[src/rtl/mc_ctrl_fsm.sv]
// ============================================================================
// Module      : mc_ctrl_fsm
// Description : Multicycle MIPS control FSM with memory wait-state handshake,
//               memory timeout exception and retired-instruction counter.
// Revision    : 1.0 - initial release
// ============================================================================
`default_nettype none

module mc_ctrl_fsm #(
    parameter int TIMEOUT_W  = 4,
    parameter int TIMEOUT_EN = 1,
    parameter int CNT_W      = 32
) (
    input  logic             clk,
    input  logic             rst,
    input  logic [5:0]       op,
    input  logic [5:0]       funct,
    input  logic             mem_ready,
    output logic             pc_wr_cond,
    output logic             pc_wr_cond_ne,
    output logic             pc_wr,
    output logic             iord,
    output logic             mem_rd,
    output logic             mem_wr,
    output logic [1:0]       mem_to_reg,
    output logic             ir_wr,
    output logic [1:0]       pc_src,
    output logic [1:0]       alu_op,
    output logic [1:0]       alu_src_b,
    output logic             alu_src_a,
    output logic             reg_wr,
    output logic [1:0]       reg_dst,
    output logic             exc,
    output logic [1:0]       exc_cause,
    output logic [3:0]       state_o,
    output logic [CNT_W-1:0] retired
);

    typedef enum logic [3:0] {
        S_FETCH     = 4'd0,
        S_DECODE    = 4'd1,
        S_MEM_ADDR  = 4'd2,
        S_MEM_READ  = 4'd3,
        S_WB_LOAD   = 4'd4,
        S_MEM_WRITE = 4'd5,
        S_EXEC_R    = 4'd6,
        S_WB_R      = 4'd7,
        S_BRANCH    = 4'd8,
        S_JUMP      = 4'd9,
        S_JR        = 4'd10,
        S_JAL       = 4'd11,
        S_EXEC_I    = 4'd12,
        S_WB_I      = 4'd13,
        S_EXC       = 4'd14
    } state_t;

    localparam logic [5:0] c_op_rtype = 6'b000000;
    localparam logic [5:0] c_op_j     = 6'b000010;
    localparam logic [5:0] c_op_jal   = 6'b000011;
    localparam logic [5:0] c_op_beq   = 6'b000100;
    localparam logic [5:0] c_op_bne   = 6'b000101;
    localparam logic [5:0] c_op_addi  = 6'b001000;
    localparam logic [5:0] c_op_lw    = 6'b100011;
    localparam logic [5:0] c_op_sw    = 6'b101011;
    localparam logic [5:0] c_fn_jr    = 6'b001000;

    localparam logic [1:0] c_cause_illegal = 2'b01;
    localparam logic [1:0] c_cause_timeout = 2'b10;

    state_t                 state_q, state_d;
    logic [TIMEOUT_W-1:0]   wait_cnt_q, wait_cnt_d;
    logic [CNT_W-1:0]       retired_q, retired_d;
    logic                   exc_q, exc_d;
    logic [1:0]             exc_cause_q, exc_cause_d;
    logic [1:0]             new_cause;
    logic                   timeout;
    logic                   in_wait_state;

    always_ff @(posedge clk or posedge rst) begin
        if (rst) begin
            state_q     <= S_FETCH;
            wait_cnt_q  <= '0;
            retired_q   <= '0;
            exc_q       <= 1'b0;
            exc_cause_q <= 2'b00;
        end else begin
            state_q     <= state_d;
            wait_cnt_q  <= wait_cnt_d;
            retired_q   <= retired_d;
            exc_q       <= exc_d;
            exc_cause_q <= exc_cause_d;
        end
    end

    always_comb begin
        state_d       = state_q;
        wait_cnt_d    = '0;
        retired_d     = retired_q;
        exc_d         = exc_q;
        exc_cause_d   = exc_cause_q;
        new_cause     = c_cause_illegal;
        pc_wr_cond    = 1'b0;
        pc_wr_cond_ne = 1'b0;
        pc_wr         = 1'b0;
        iord          = 1'b0;
        mem_rd        = 1'b0;
        mem_wr        = 1'b0;
        mem_to_reg    = 2'b00;
        ir_wr         = 1'b0;
        pc_src        = 2'b00;
        alu_op        = 2'b00;
        alu_src_b     = 2'b00;
        alu_src_a     = 1'b0;
        reg_wr        = 1'b0;
        reg_dst       = 2'b00;
        in_wait_state = (state_q == S_FETCH) || (state_q == S_MEM_READ) ||
                        (state_q == S_MEM_WRITE);
        timeout       = (TIMEOUT_EN != 0) && !mem_ready && (wait_cnt_q == '1);

        case (state_q)
            S_FETCH: begin
                mem_rd    = 1'b1;
                alu_src_b = 2'b01;
                if (mem_ready) begin
                    ir_wr   = 1'b1;
                    pc_wr   = 1'b1;
                    state_d = S_DECODE;
                end else if (timeout) begin
                    state_d   = S_EXC;
                    new_cause = c_cause_timeout;
                end
            end
            S_DECODE: begin
                alu_src_b = 2'b11;
                case (op)
                    c_op_rtype:       state_d = (funct == c_fn_jr) ? S_JR : S_EXEC_R;
                    c_op_lw, c_op_sw: state_d = S_MEM_ADDR;
                    c_op_beq, c_op_bne: state_d = S_BRANCH;
                    c_op_j:           state_d = S_JUMP;
                    c_op_jal:         state_d = S_JAL;
                    c_op_addi:        state_d = S_EXEC_I;
                    default:          state_d = S_EXC;
                endcase
            end
            S_MEM_ADDR: begin
                alu_src_a = 1'b1;
                alu_src_b = 2'b10;
                state_d   = (op == c_op_lw) ? S_MEM_READ : S_MEM_WRITE;
            end
            S_MEM_READ: begin
                mem_rd = 1'b1;
                iord   = 1'b1;
                if (mem_ready) begin
                    state_d = S_WB_LOAD;
                end else if (timeout) begin
                    state_d   = S_EXC;
                    new_cause = c_cause_timeout;
                end
            end
            S_WB_LOAD: begin
                reg_wr     = 1'b1;
                mem_to_reg = 2'b01;
                state_d    = S_FETCH;
            end
            S_MEM_WRITE: begin
                mem_wr = 1'b1;
                iord   = 1'b1;
                if (mem_ready) begin
                    state_d = S_FETCH;
                end else if (timeout) begin
                    state_d   = S_EXC;
                    new_cause = c_cause_timeout;
                end
            end
            S_EXEC_R: begin
                alu_src_a = 1'b1;
                alu_op    = 2'b10;
                state_d   = S_WB_R;
            end
            S_WB_R: begin
                reg_wr  = 1'b1;
                reg_dst = 2'b01;
                state_d = S_FETCH;
            end
            S_BRANCH: begin
                alu_src_a     = 1'b1;
                alu_op        = 2'b01;
                pc_src        = 2'b01;
                pc_wr_cond    = (op == c_op_beq);
                pc_wr_cond_ne = (op == c_op_bne);
                state_d       = S_FETCH;
            end
            S_JUMP: begin
                pc_wr   = 1'b1;
                pc_src  = 2'b10;
                state_d = S_FETCH;
            end
            S_JR: begin
                pc_wr   = 1'b1;
                pc_src  = 2'b11;
                state_d = S_FETCH;
            end
            S_JAL: begin
                // PC already holds PC+4 here, so the link value is written as the PC reloads.
                reg_wr     = 1'b1;
                reg_dst    = 2'b10;
                mem_to_reg = 2'b10;
                pc_wr      = 1'b1;
                pc_src     = 2'b10;
                state_d    = S_FETCH;
            end
            S_EXEC_I: begin
                alu_src_a = 1'b1;
                alu_src_b = 2'b10;
                state_d   = S_WB_I;
            end
            S_WB_I: begin
                reg_wr  = 1'b1;
                state_d = S_FETCH;
            end
            S_EXC: begin
                state_d = S_EXC;
            end
            default: begin
                state_d = S_EXC;
            end
        endcase

        if ((state_d == S_EXC) && (state_q != S_EXC)) begin
            exc_d = 1'b1;
            if (!exc_q) begin
                exc_cause_d = new_cause;
            end
        end

        if (in_wait_state && (state_d == state_q)) begin
            wait_cnt_d = wait_cnt_q + 1'b1;
        end

        if ((state_d == S_FETCH) && (state_q != S_FETCH)) begin
            retired_d = retired_q + CNT_W'(1);
        end

        if (rst) begin
            pc_wr_cond    = 1'b0;
            pc_wr_cond_ne = 1'b0;
            pc_wr         = 1'b0;
            iord          = 1'b0;
            mem_rd        = 1'b0;
            mem_wr        = 1'b0;
            mem_to_reg    = 2'b00;
            ir_wr         = 1'b0;
            pc_src        = 2'b00;
            alu_op        = 2'b00;
            alu_src_b     = 2'b00;
            alu_src_a     = 1'b0;
            reg_wr        = 1'b0;
            reg_dst       = 2'b00;
        end
    end

    assign exc       = exc_q;
    assign exc_cause = exc_cause_q;
    assign state_o   = state_q;
    assign retired   = retired_q;

endmodule

`default_nettype wire

[config.mk]
export PLATFORM = ihp-sg13g2
export DESIGN_NAME = mc_ctrl_fsm
export DESIGN_NICKNAME = d
export VERILOG_FILES = /design/src/rtl/mc_ctrl_fsm.sv
export SDC_FILE = /design/constraint.sdc
export NUM_CORES = 1
export LEC_CHECK = 0
export BUFFER_PORTS_ARGS = -buffer_cell sg13g2_buf_2
export CORE_MARGIN = 17
export CORE_UTILIZATION = 37
export DETAILED_ROUTE_END_ITERATION = 6
export PLACE_DENSITY = 0.69
export SYNTH_ARGS = -nofsm -noshare
export SYNTH_HDL_FRONTEND = slang
export SYNTH_SLANG_ARGS = --single-unit
[constraint.sdc]
create_clock -name clk -period 4.6 [get_ports clk]
set_clock_uncertainty 0.15 [all_clocks]
set_input_delay 0.23 -clock clk [delete_from_list [all_inputs] [get_ports clk]]
set_output_delay 0.23 -clock clk [all_outputs]
set_load 0.03 [all_outputs]
==> flow_metrics.tcl, run 1 <==
set metrics [dict create \
    syn_inst 316 \
    peakVddDrop_uv 3780 \
    synth_area_per_cell_um2 15.3 \
    slew_viol_final 0 \
    wire_per_inst_um 24.3 \
    area_growth_syn_to_layout_pct 17.0 \
    power.density_nw_per_um2 229 \
    ys_top_cells_by_count "dfrbpq_1 (43), nor2_1 (30), nor3_1 (27), nand2_1 (26), nor4_1 (25)" \
    post-cts-setup-buffers 0 \
    power_leakage_nw 446 \
    p_int_mw 0.824 \
    n_antenna_cell 0 \
    gp_congestion 0.501 \
    fmax_mhz 428 \
    dr.first_iter.drc_count 129 \
    hold_slack_ps 137 \
    die_x_um 148 \
    setup_tns_ps 0 \
    dieArea_um2 22000 \
    swShare_pct 36.2 \
    hpwl_mm 8.16 \
    end_kind "flop" \
    rsz0062_at_grt "false" \
    synth_cell_types 33 \
    seqPwrFrac_pct 47.7 \
    min_period_ps 2340 \
    netlist.area_leader.share_pct 43.6 \
    fin_ws_ps 2260 \
    dr_total_vias 2487 \
    detailedPlace.worstSlack_ps 2310 \
    nWellTaps 0 \
    cts_buffer_depth 2 \
    seq_area_frac_synth_pct 43.6 \
    start_util_pct 38.7 \
    core.rowCount 29 \
    die-height_um 148 \
    clock-sinks 43 \
    hold_viol 0 \
    combPwrFrac_pct 40.0 \
    relSlewSlack_pct 82.4 \
    syn-cell-area_um2 4830 \
    nNetsFinal 422 \
    routed_via_density 6.07 \
    ys_seq_elements 43 \
    grt_pass1_vias 2553 \
    path_max_fanout 8 \
    cts_htree_levels 3 \
    clkTransAtPathRegs_ps 50 \
    critPathKind "reg -> reg" \
    root_buffer "buf_4" \
    status "finished clean" \
    rrSetupSlack_ps 2260 \
    drive_gt1_share_pct 21.0 \
    power_mw 1.29 \
    yosysTopAreaCell "dfrbpq_1" \
    grt.total_usage_pct 6.31 \
    dr_wl_metal4_um 196 \
    syn_nets 331 \
    io_pins 73 \
    drv_fanout 0 \
    port_buffers 72 \
    p_sw_mw 0.467 \
    yosys-top-cells-area "dfrbpq_1 (44%), xor2_1 (7.2%), nor4_1 (5.6%), nor3_1 (5.1%), nor2_1 (4.5%)" \
    gr-total-overflow 0 \
    cp.required_ps 4550 \
    yosysMostFrequentCell "dfrbpq_1" \
    worstPathArrival_ps 2290 \
    layout_worst_path_cycle_share_pct 50.8 \
    antenna_found_initial 0 \
    placed_area_um2 5490 \
    final_area_um2 5650 \
    cts_tree "done" \
    firstDrtPassIters 4 \
    finalSetupViolCount 0 \
    synth_ff_type "dfrbpq_1" \
    grt_pass1_wl_mm 16.0 \
    wl_metal2_mm 5.73 \
    drv_cap 0 \
    wirelength_mm 9.98 \
    grt_max_degree 9 \
    cts_resized 0 \
    ant_nets 0 \
    crit_path_start_kind "flop" \
    hold_buffers 0 \
    drc 0 \
    coreArea_um2 12500 \
    hp-class "reg -> reg" \
    tightest_slew_ps 442 \
    cts_buffers 9 \
    synth_warnings 1 \
    clkLatencyLatePin_ps 230 \
    pwr-share-clk_pct 12.3 \
    dr_wl_metal3_mm 4.05 \
]
cell type report:
class / count / area, µm²
repair buffers: 96 / 827
fillers: 779 / 6820
inverters: 20 / 109
flip-flops and latches: 43 / 2110
multi-input cells: 237 / 2450
clock inverters: 5 / 27.2
clock buffers: 9 / 131
cell usage in the layout (no fill, tap or decap), types with 9 or more instances in the layout:
cell / synthesis / routed
nor2_1: 30 / 30
nand3_1: 16 / 16
buf_1: 7 / 24
buf_4: 3 / 9
nand2b_1: 10 / 10
inv_1: 20 / 25
xor2_1: 24 / 24
nand2_1: 26 / 26
and2_1: 12 / 12
nor3_1: 27 / 27
buf_2: 5 / 72
xnor2_1: 11 / 11
dfrbpq_1: 43 / 43
o21ai_1: 9 / 9
nor4_1: 25 / 25
routing by layer:
layer / GRT usage [%] / vias up / part of all wire, %
Metal2: 16.7 / 1119 / 57
Metal3: 9.39 / 58 / 41
Metal1: - / 1310 / -
Metal4: 0 / 0 / 2.0
Metal5: 0 / - / 0
cell families after synthesis:
logic type,synth area share [%]
flip-flops,43.6
XOR/XNOR,10.5
AO/OA/AOI/OAI,4.96
buffers and inverters,5.64
AND/OR/NAND/NOR,33.4
multiplexers,1.88
flip-flops by register name, summed over array words and instances (netlist names):
name	count
retired	32
state_o	4
exc	1
wait_cnt_q	4
exc_cause	2
power groups by stage:
| stage | clock, mW | sequential [mW] | combinational (mW) |
|---|---|---|---|
| 3_3_place_gp | 0 | 0.621 | 0.503 |
| 2_1_floorplan | 0 | 0.660 | 0.346 |
| 5_1_grt | 0.179 | 0.622 | 0.569 |
| 3_5_place_dp | 0 | 0.623 | 0.512 |
| 4_1_cts | 0.164 | 0.617 | 0.515 |
| 6_report | 0.159 | 0.615 | 0.516 |
worst max-delay path, cell delays in order (launching register included):
cell,delay [ps]
dfrbpq_1,200
buf_1,150
buf_1,180
nand2b_1,140
and2_1,110
a221oi_1,250
nand3_1,340
buf_1,190
buf_1,160
nor4_1,200
xor2_1,140
final timing paths:
| kind | from | endpoint | cells after the start |
|---|---|---|---|
| worst min-delay path | retired[27] | retired[27] | 1 |
| min in group asynchronous | rst | retired[13] | 3 |
| worst min register to register | retired[27] | retired[27] | 1 |
| worst max-delay path | state_o[0] | retired[4] | 10 |
| worst max register to register | state_o[0] | retired[4] | 10 |
| max in group asynchronous | rst | retired[28] | 6 |
through the flow:
step | std cells | util [%]
global placement | 396 | 44.0
detailed placement | 396 | 44.0
finish | 410 | 45.3
global route | 410 | 45.3
CTS | 410 | 45.3
floorplan | 316 | -
No activity file was read; power rests on OpenSTA's default activity.
==> inputs of run 2 (changes only) <==
clock period = 2.3 ns   (was 4.6 ns; I/O delays follow)
==> run 2 against run 1 <==
Against the previous run: sequential share of layout area shrank 0.55 points; routed wire length is 3.2% higher; flip-flop and latch count unchanged; setup slack got worse by 2100 ps; count of clock-buffer cells in the layout unchanged; total power is 110% higher; critical endpoint is now retired[20].
==> flow_metrics.tcl, run 2 (synthesized netlist as in run 1, its figures left out) <==
set metrics [dict create \
    status "finished clean" \
    critPathKind "reg -> reg" \
    swShare_pct 35.8 \
    cts_buffers 9 \
    worstPathArrival_ps 2080 \
    drc 0 \
    routed_via_density 6.16 \
    dr_total_vias 2581 \
    relSlewSlack_pct 84.4 \
    nWellTaps 0 \
    ant_nets 0 \
    die-height_um 148 \
    grt_pass1_wl_mm 16.3 \
    drv_cap 0 \
    port_buffers 72 \
    n_antenna_cell 0 \
    p_int_mw 1.71 \
    cts_htree_levels 3 \
    power_mw 2.66 \
    multi_input_area_um2 2450 \
    gp_congestion 0.504 \
    end_kind "flop" \
    drive_gt1_share_pct 21.7 \
    whs_path_depth 4 \
    root_buffer "buf_4" \
    peakVddDrop_uv 6360 \
    fmax_mhz 470 \
    power.density_nw_per_um2 464 \
    layout_worst_path_cycle_share_pct 92.6 \
    seqPwrFrac_pct 46.2 \
    firstDrtPassIters 4 \
    drv_fanout 0 \
    nNetsFinal 431 \
    wirelength_mm 10.3 \
    dr.first_iter.drc_count 135 \
    grt_pass1_vias 2532 \
    worstHoldEndpoint "state_o[3]" \
    layout_common_cells "buf_2 (75), dfrbpq_1 (43), nor2_1 (30)" \
    antenna_found_initial 0 \
    rrSetupSlack_ps 170 \
    wire_per_inst_um 24.6 \
    crit_path_start_kind "flop" \
    tightest_slew_ps 390 \
    largest_reg_flops 32 \
    pwr-share-clk_pct 12.1 \
    start_util_pct 38.7 \
    die_x_um 148 \
    hold_slack_ps 123 \
    dieArea_um2 22000 \
    reg2reg_depth 9 \
    finalSetupViolCount 0 \
    ff_latch_area_um2 2110 \
    hpwl_mm 8.28 \
    power_leakage_nw 442 \
    hp-class "in -> reg" \
    cts_buffer_depth 2 \
    rsz0062_at_grt "false" \
    crit_start "state_o[0]" \
    p_sw_mw 0.953 \
    cts_tree "done" \
    r2r-start "state_o[0]" \
    area_growth_syn_to_layout_pct 18.8 \
    hold_buffers 0 \
    clock-sinks 43 \
    min_period_ps 2130 \
    clkTransAtPathRegs_ps 50 \
    num-fill-cells 767 \
    r2r_end "retired[20]" \
    clkLatencyLatePin_ps 230 \
    hold_viol 0 \
    io_pins 73 \
    combPwrFrac_pct 41.7 \
    setup_tns_ps 0 \
    core.rowCount 29 \
    grt_max_degree 9 \
    min_from "mem_ready" \
    gr-total-overflow 0 \
    grt.total_usage_pct 6.45 \
    path_max_fanout 8 \
    coreArea_um2 12500 \
    cp.required_ps 2250 \
    slew_viol_final 0 \
    final_common_cell "buf_2" \
]
run 2: cell types whose count changed in the layout (fill, tap and decap cells not counted), sizes merged:
cell and delta:
buf +9
run 2: final cells by class:
| type | count | area share (%) |
|---|---|---|
| multi-input combinational | 237 | 42.7 |
| clock buffer | 9 | 2.28 |
| timing repair buffer | 105 | 15.9 |
| inverter | 20 | 1.90 |
| sequential | 43 | 36.7 |
| clock inverter | 5 | 0.475 |
run 2: per-layer routing:
metal	global-route usage (%)	wire length, µm
Metal2	17.0	5720
Metal3	9.63	4270
Metal4	0.0628	306
Metal5	0	0
run 2: metrics by stage:
| step | utilization [%] | area [µm²] | instances | setup WS [ps] |
|---|---|---|---|---|
| 2_1_floorplan | - | 4830 | 316 | 522 |
| 4_1_cts | 45.8 | 5710 | 417 | 172 |
| 6_report | 46.0 | 5740 | 419 | 170 |
| 3_5_place_dp | 44.6 | 5560 | 403 | 184 |
| 5_1_grt | 46.0 | 5740 | 419 | 4.73 |
| 3_3_place_gp | 44.6 | 5560 | 403 | 255 |
run 2: repair_timing:
action                     in CTS  in global routing
setup buffers                   0                  2
resized for setup               0                  0
setup endpoints to repair       0                  4
run 2: power groups by stage:
stage,clock (mW),combinational [mW],sequential (mW)
4_1_cts,0.330,1.08,1.23
5_1_grt,0.358,1.22,1.24
2_1_floorplan,0,0.692,1.32
6_report,0.321,1.11,1.23
3_5_place_dp,0,1.07,1.24
3_3_place_gp,0,1.05,1.24
run 2: worst max path at each step:
stage	end	slack (ps)	depth (start not counted)
2_1_floorplan	retired[25]	520	8
3_3_place_gp	retired[12]	260	9
3_5_place_dp	retired[23]	180	9
4_1_cts	retired[23]	170	9
5_1_grt	retired[20]	5	9
6_report	retired[20]	170	9
run 2: critical path, stage by stage, from the launching register on:
cell and delay (ps):
dfrbpq_1 220, buf_1 150, nand2b_1 180, nand2_1 80, nand3_1 90, a221oi_1 180, nand3_1 380, buf_1 170
nor4_1 240, xor2_1 150
==> inputs of run 3 (changes only) <==
CTS_BUF_LIST = sg13g2_buf_8   (was default)
==> run 3 against run 2 <==
Against the previous run: first-iteration DRC count decreased by 4.4%; sequential share of layout area decreased by 0.52 points; combinational power about the same; die area unchanged; critical path type unchanged; non-clock buffer count unchanged; global-route usage increased by 0.059 points; cell count unchanged; flip-flop and latch count unchanged; sequential power about the same; count of clock-buffer cells in the layout unchanged; largest cell class unchanged; fmax increased by 1.6%; core utilization increased by 0.65 points.
==> flow_metrics.tcl, run 3 (synthesized netlist as in run 1, its figures left out) <==
set metrics [dict create \
    coreArea_um2 12500 \
    nNetsFinal 431 \
    routed_via_density 6.22 \
    dr_total_vias 2608 \
    drv_fanout 0 \
    cts_buffer_depth 2 \
    relSlewSlack_pct 85.0 \
    drv_cap 0 \
    swShare_pct 34.5 \
    num-fill-cells 759 \
    power_leakage_nw 441 \
    root_buffer "buf_8" \
    hold_slack_ps 131 \
    nWellTaps 0 \
    hpwl_mm 8.28 \
    critPathKind "reg -> reg" \
    cts_buffers 9 \
    io_pins 73 \
    grt.total_usage_pct 6.51 \
    dr.first_iter.drc_count 129 \
    finalSetupViolCount 0 \
    setup_tns_ps 0 \
    antenna_found_initial 0 \
    wirelength_mm 10.3 \
    status "finished clean" \
    fin_ws_ps 203 \
    hold_buffers 0 \
    crit_path_start_kind "flop" \
    port_buffers 72 \
    detailedPlace.worstSlack_ps 184 \
    pwr-share-clk_pct 17.1 \
    clkLatencyLatePin_ps 170 \
    slew_viol_final 0 \
    worstPathArrival_ps 1990 \
    ant_nets 0 \
    drive_gt1_share_pct 21.7 \
    layout_common_cells "buf_2 (75), dfrbpq_1 (43), nor2_1 (30)" \
    post-cts-setup-buffers 0 \
    combPwrFrac_pct 39.4 \
    grt_pass1_vias 2525 \
    end_kind "flop" \
    fin_cells 419 \
    clkTransAtPathRegs_ps 30 \
    fmax_mhz 477 \
    die_x_um 148 \
    path_max_fanout 8 \
    gr-total-overflow 0 \
    hp-class "reg -> reg" \
    rsz0062_at_grt "false" \
    placed_area_um2 5560 \
    gp_congestion 0.504 \
    p_sw_mw 0.978 \
    area_growth_syn_to_layout_pct 20.5 \
    die-height_um 148 \
    n_antenna_cell 0 \
    start_util_pct 38.7 \
    cts_resized 0 \
    firstDrtPassIters 4 \
    cts_htree_levels 3 \
    final_common_cell "buf_2" \
    core.rowCount 29 \
    final_core_util_pct 46.6 \
    power.density_nw_per_um2 487 \
    wire_per_inst_um 24.7 \
    peakVddDrop_uv 6400 \
    dieArea_um2 22000 \
    layout_worst_path_cycle_share_pct 91.2 \
    hold_viol 0 \
    seqPwrFrac_pct 43.5 \
    dp.cells 403 \
    grt_max_degree 9 \
    clock-sinks 43 \
    cts_tree "done" \
    tightest_slew_ps 377 \
    final_area_um2 5820 \
    cp.required_ps 2200 \
    power_mw 2.83 \
    drc 0 \
    p_int_mw 1.86 \
    grt_pass1_wl_mm 16.4 \
    min_period_ps 2100 \
    largest_reg_flops 32 \
]
==> run 3: changes by cell type in the layout (fill, tap and decap cells not counted) <==
cell | before | now
buf_8 | 0 | 9
buf_4 | 11 | 2
==> run 3: power groups by stage <==
stage	clock, mW	combinational [mW]	sequential, mW
after floorplan	0	0.692	1.32
after global placement	0	1.05	1.24
after detailed placement	0	1.07	1.24
after CTS	0.499	1.09	1.24
after global routing	0.527	1.22	1.25
final	0.484	1.12	1.23
==> run 3: path summary, 6_finish.rpt <==
| path | startpoint | end | slack (ps) | cells past startpoint |
|---|---|---|---|---|
| max | state_o[0] | retired[31] | 200 | 9 |
| min | retired[31] | retired[31] | 130 | 1 |
| max reg2reg | state_o[0] | retired[31] | 200 | 9 |
| min reg2reg | retired[31] | retired[31] | 130 | 1 |
| max in group asynchronous | rst | wait_cnt_q[3] | 1220 | 5 |
| min in group asynchronous | rst | state_o[0] | 270 | 3 |
==> run 3: final cells by class <==
type                       count  area (µm²)  area share [%]
sequential                    43        2110            36.2
clock buffer                   9         212            3.65
timing repair buffer         105         913            15.7
inverter                      20         109            1.87
clock inverter                 5        27.2           0.468
multi-input combinational    237        2450            42.1
==> run 3: per-layer routing <==
| layer | routed length, µm | up-vias | GRT usage, % |
|---|---|---|---|
| Metal1 | - | 1339 | - |
| Metal2 | 5740 | 1203 | 17.2 |
| Metal3 | 4280 | 64 | 9.74 |
| Metal4 | 311 | 2 | 0 |
| Metal5 | 10 | - | 0 |
==> run 3: worst max-delay path, stage by stage (launching register included) <==
cell and delay (ps):
dfrbpq_1 210, buf_1 150, nand2b_1 180, nand2_1 80
nand3_1 90, a221oi_1 180, nand3_1 380, buf_1 230
nor4_1 200, xor2_1 130
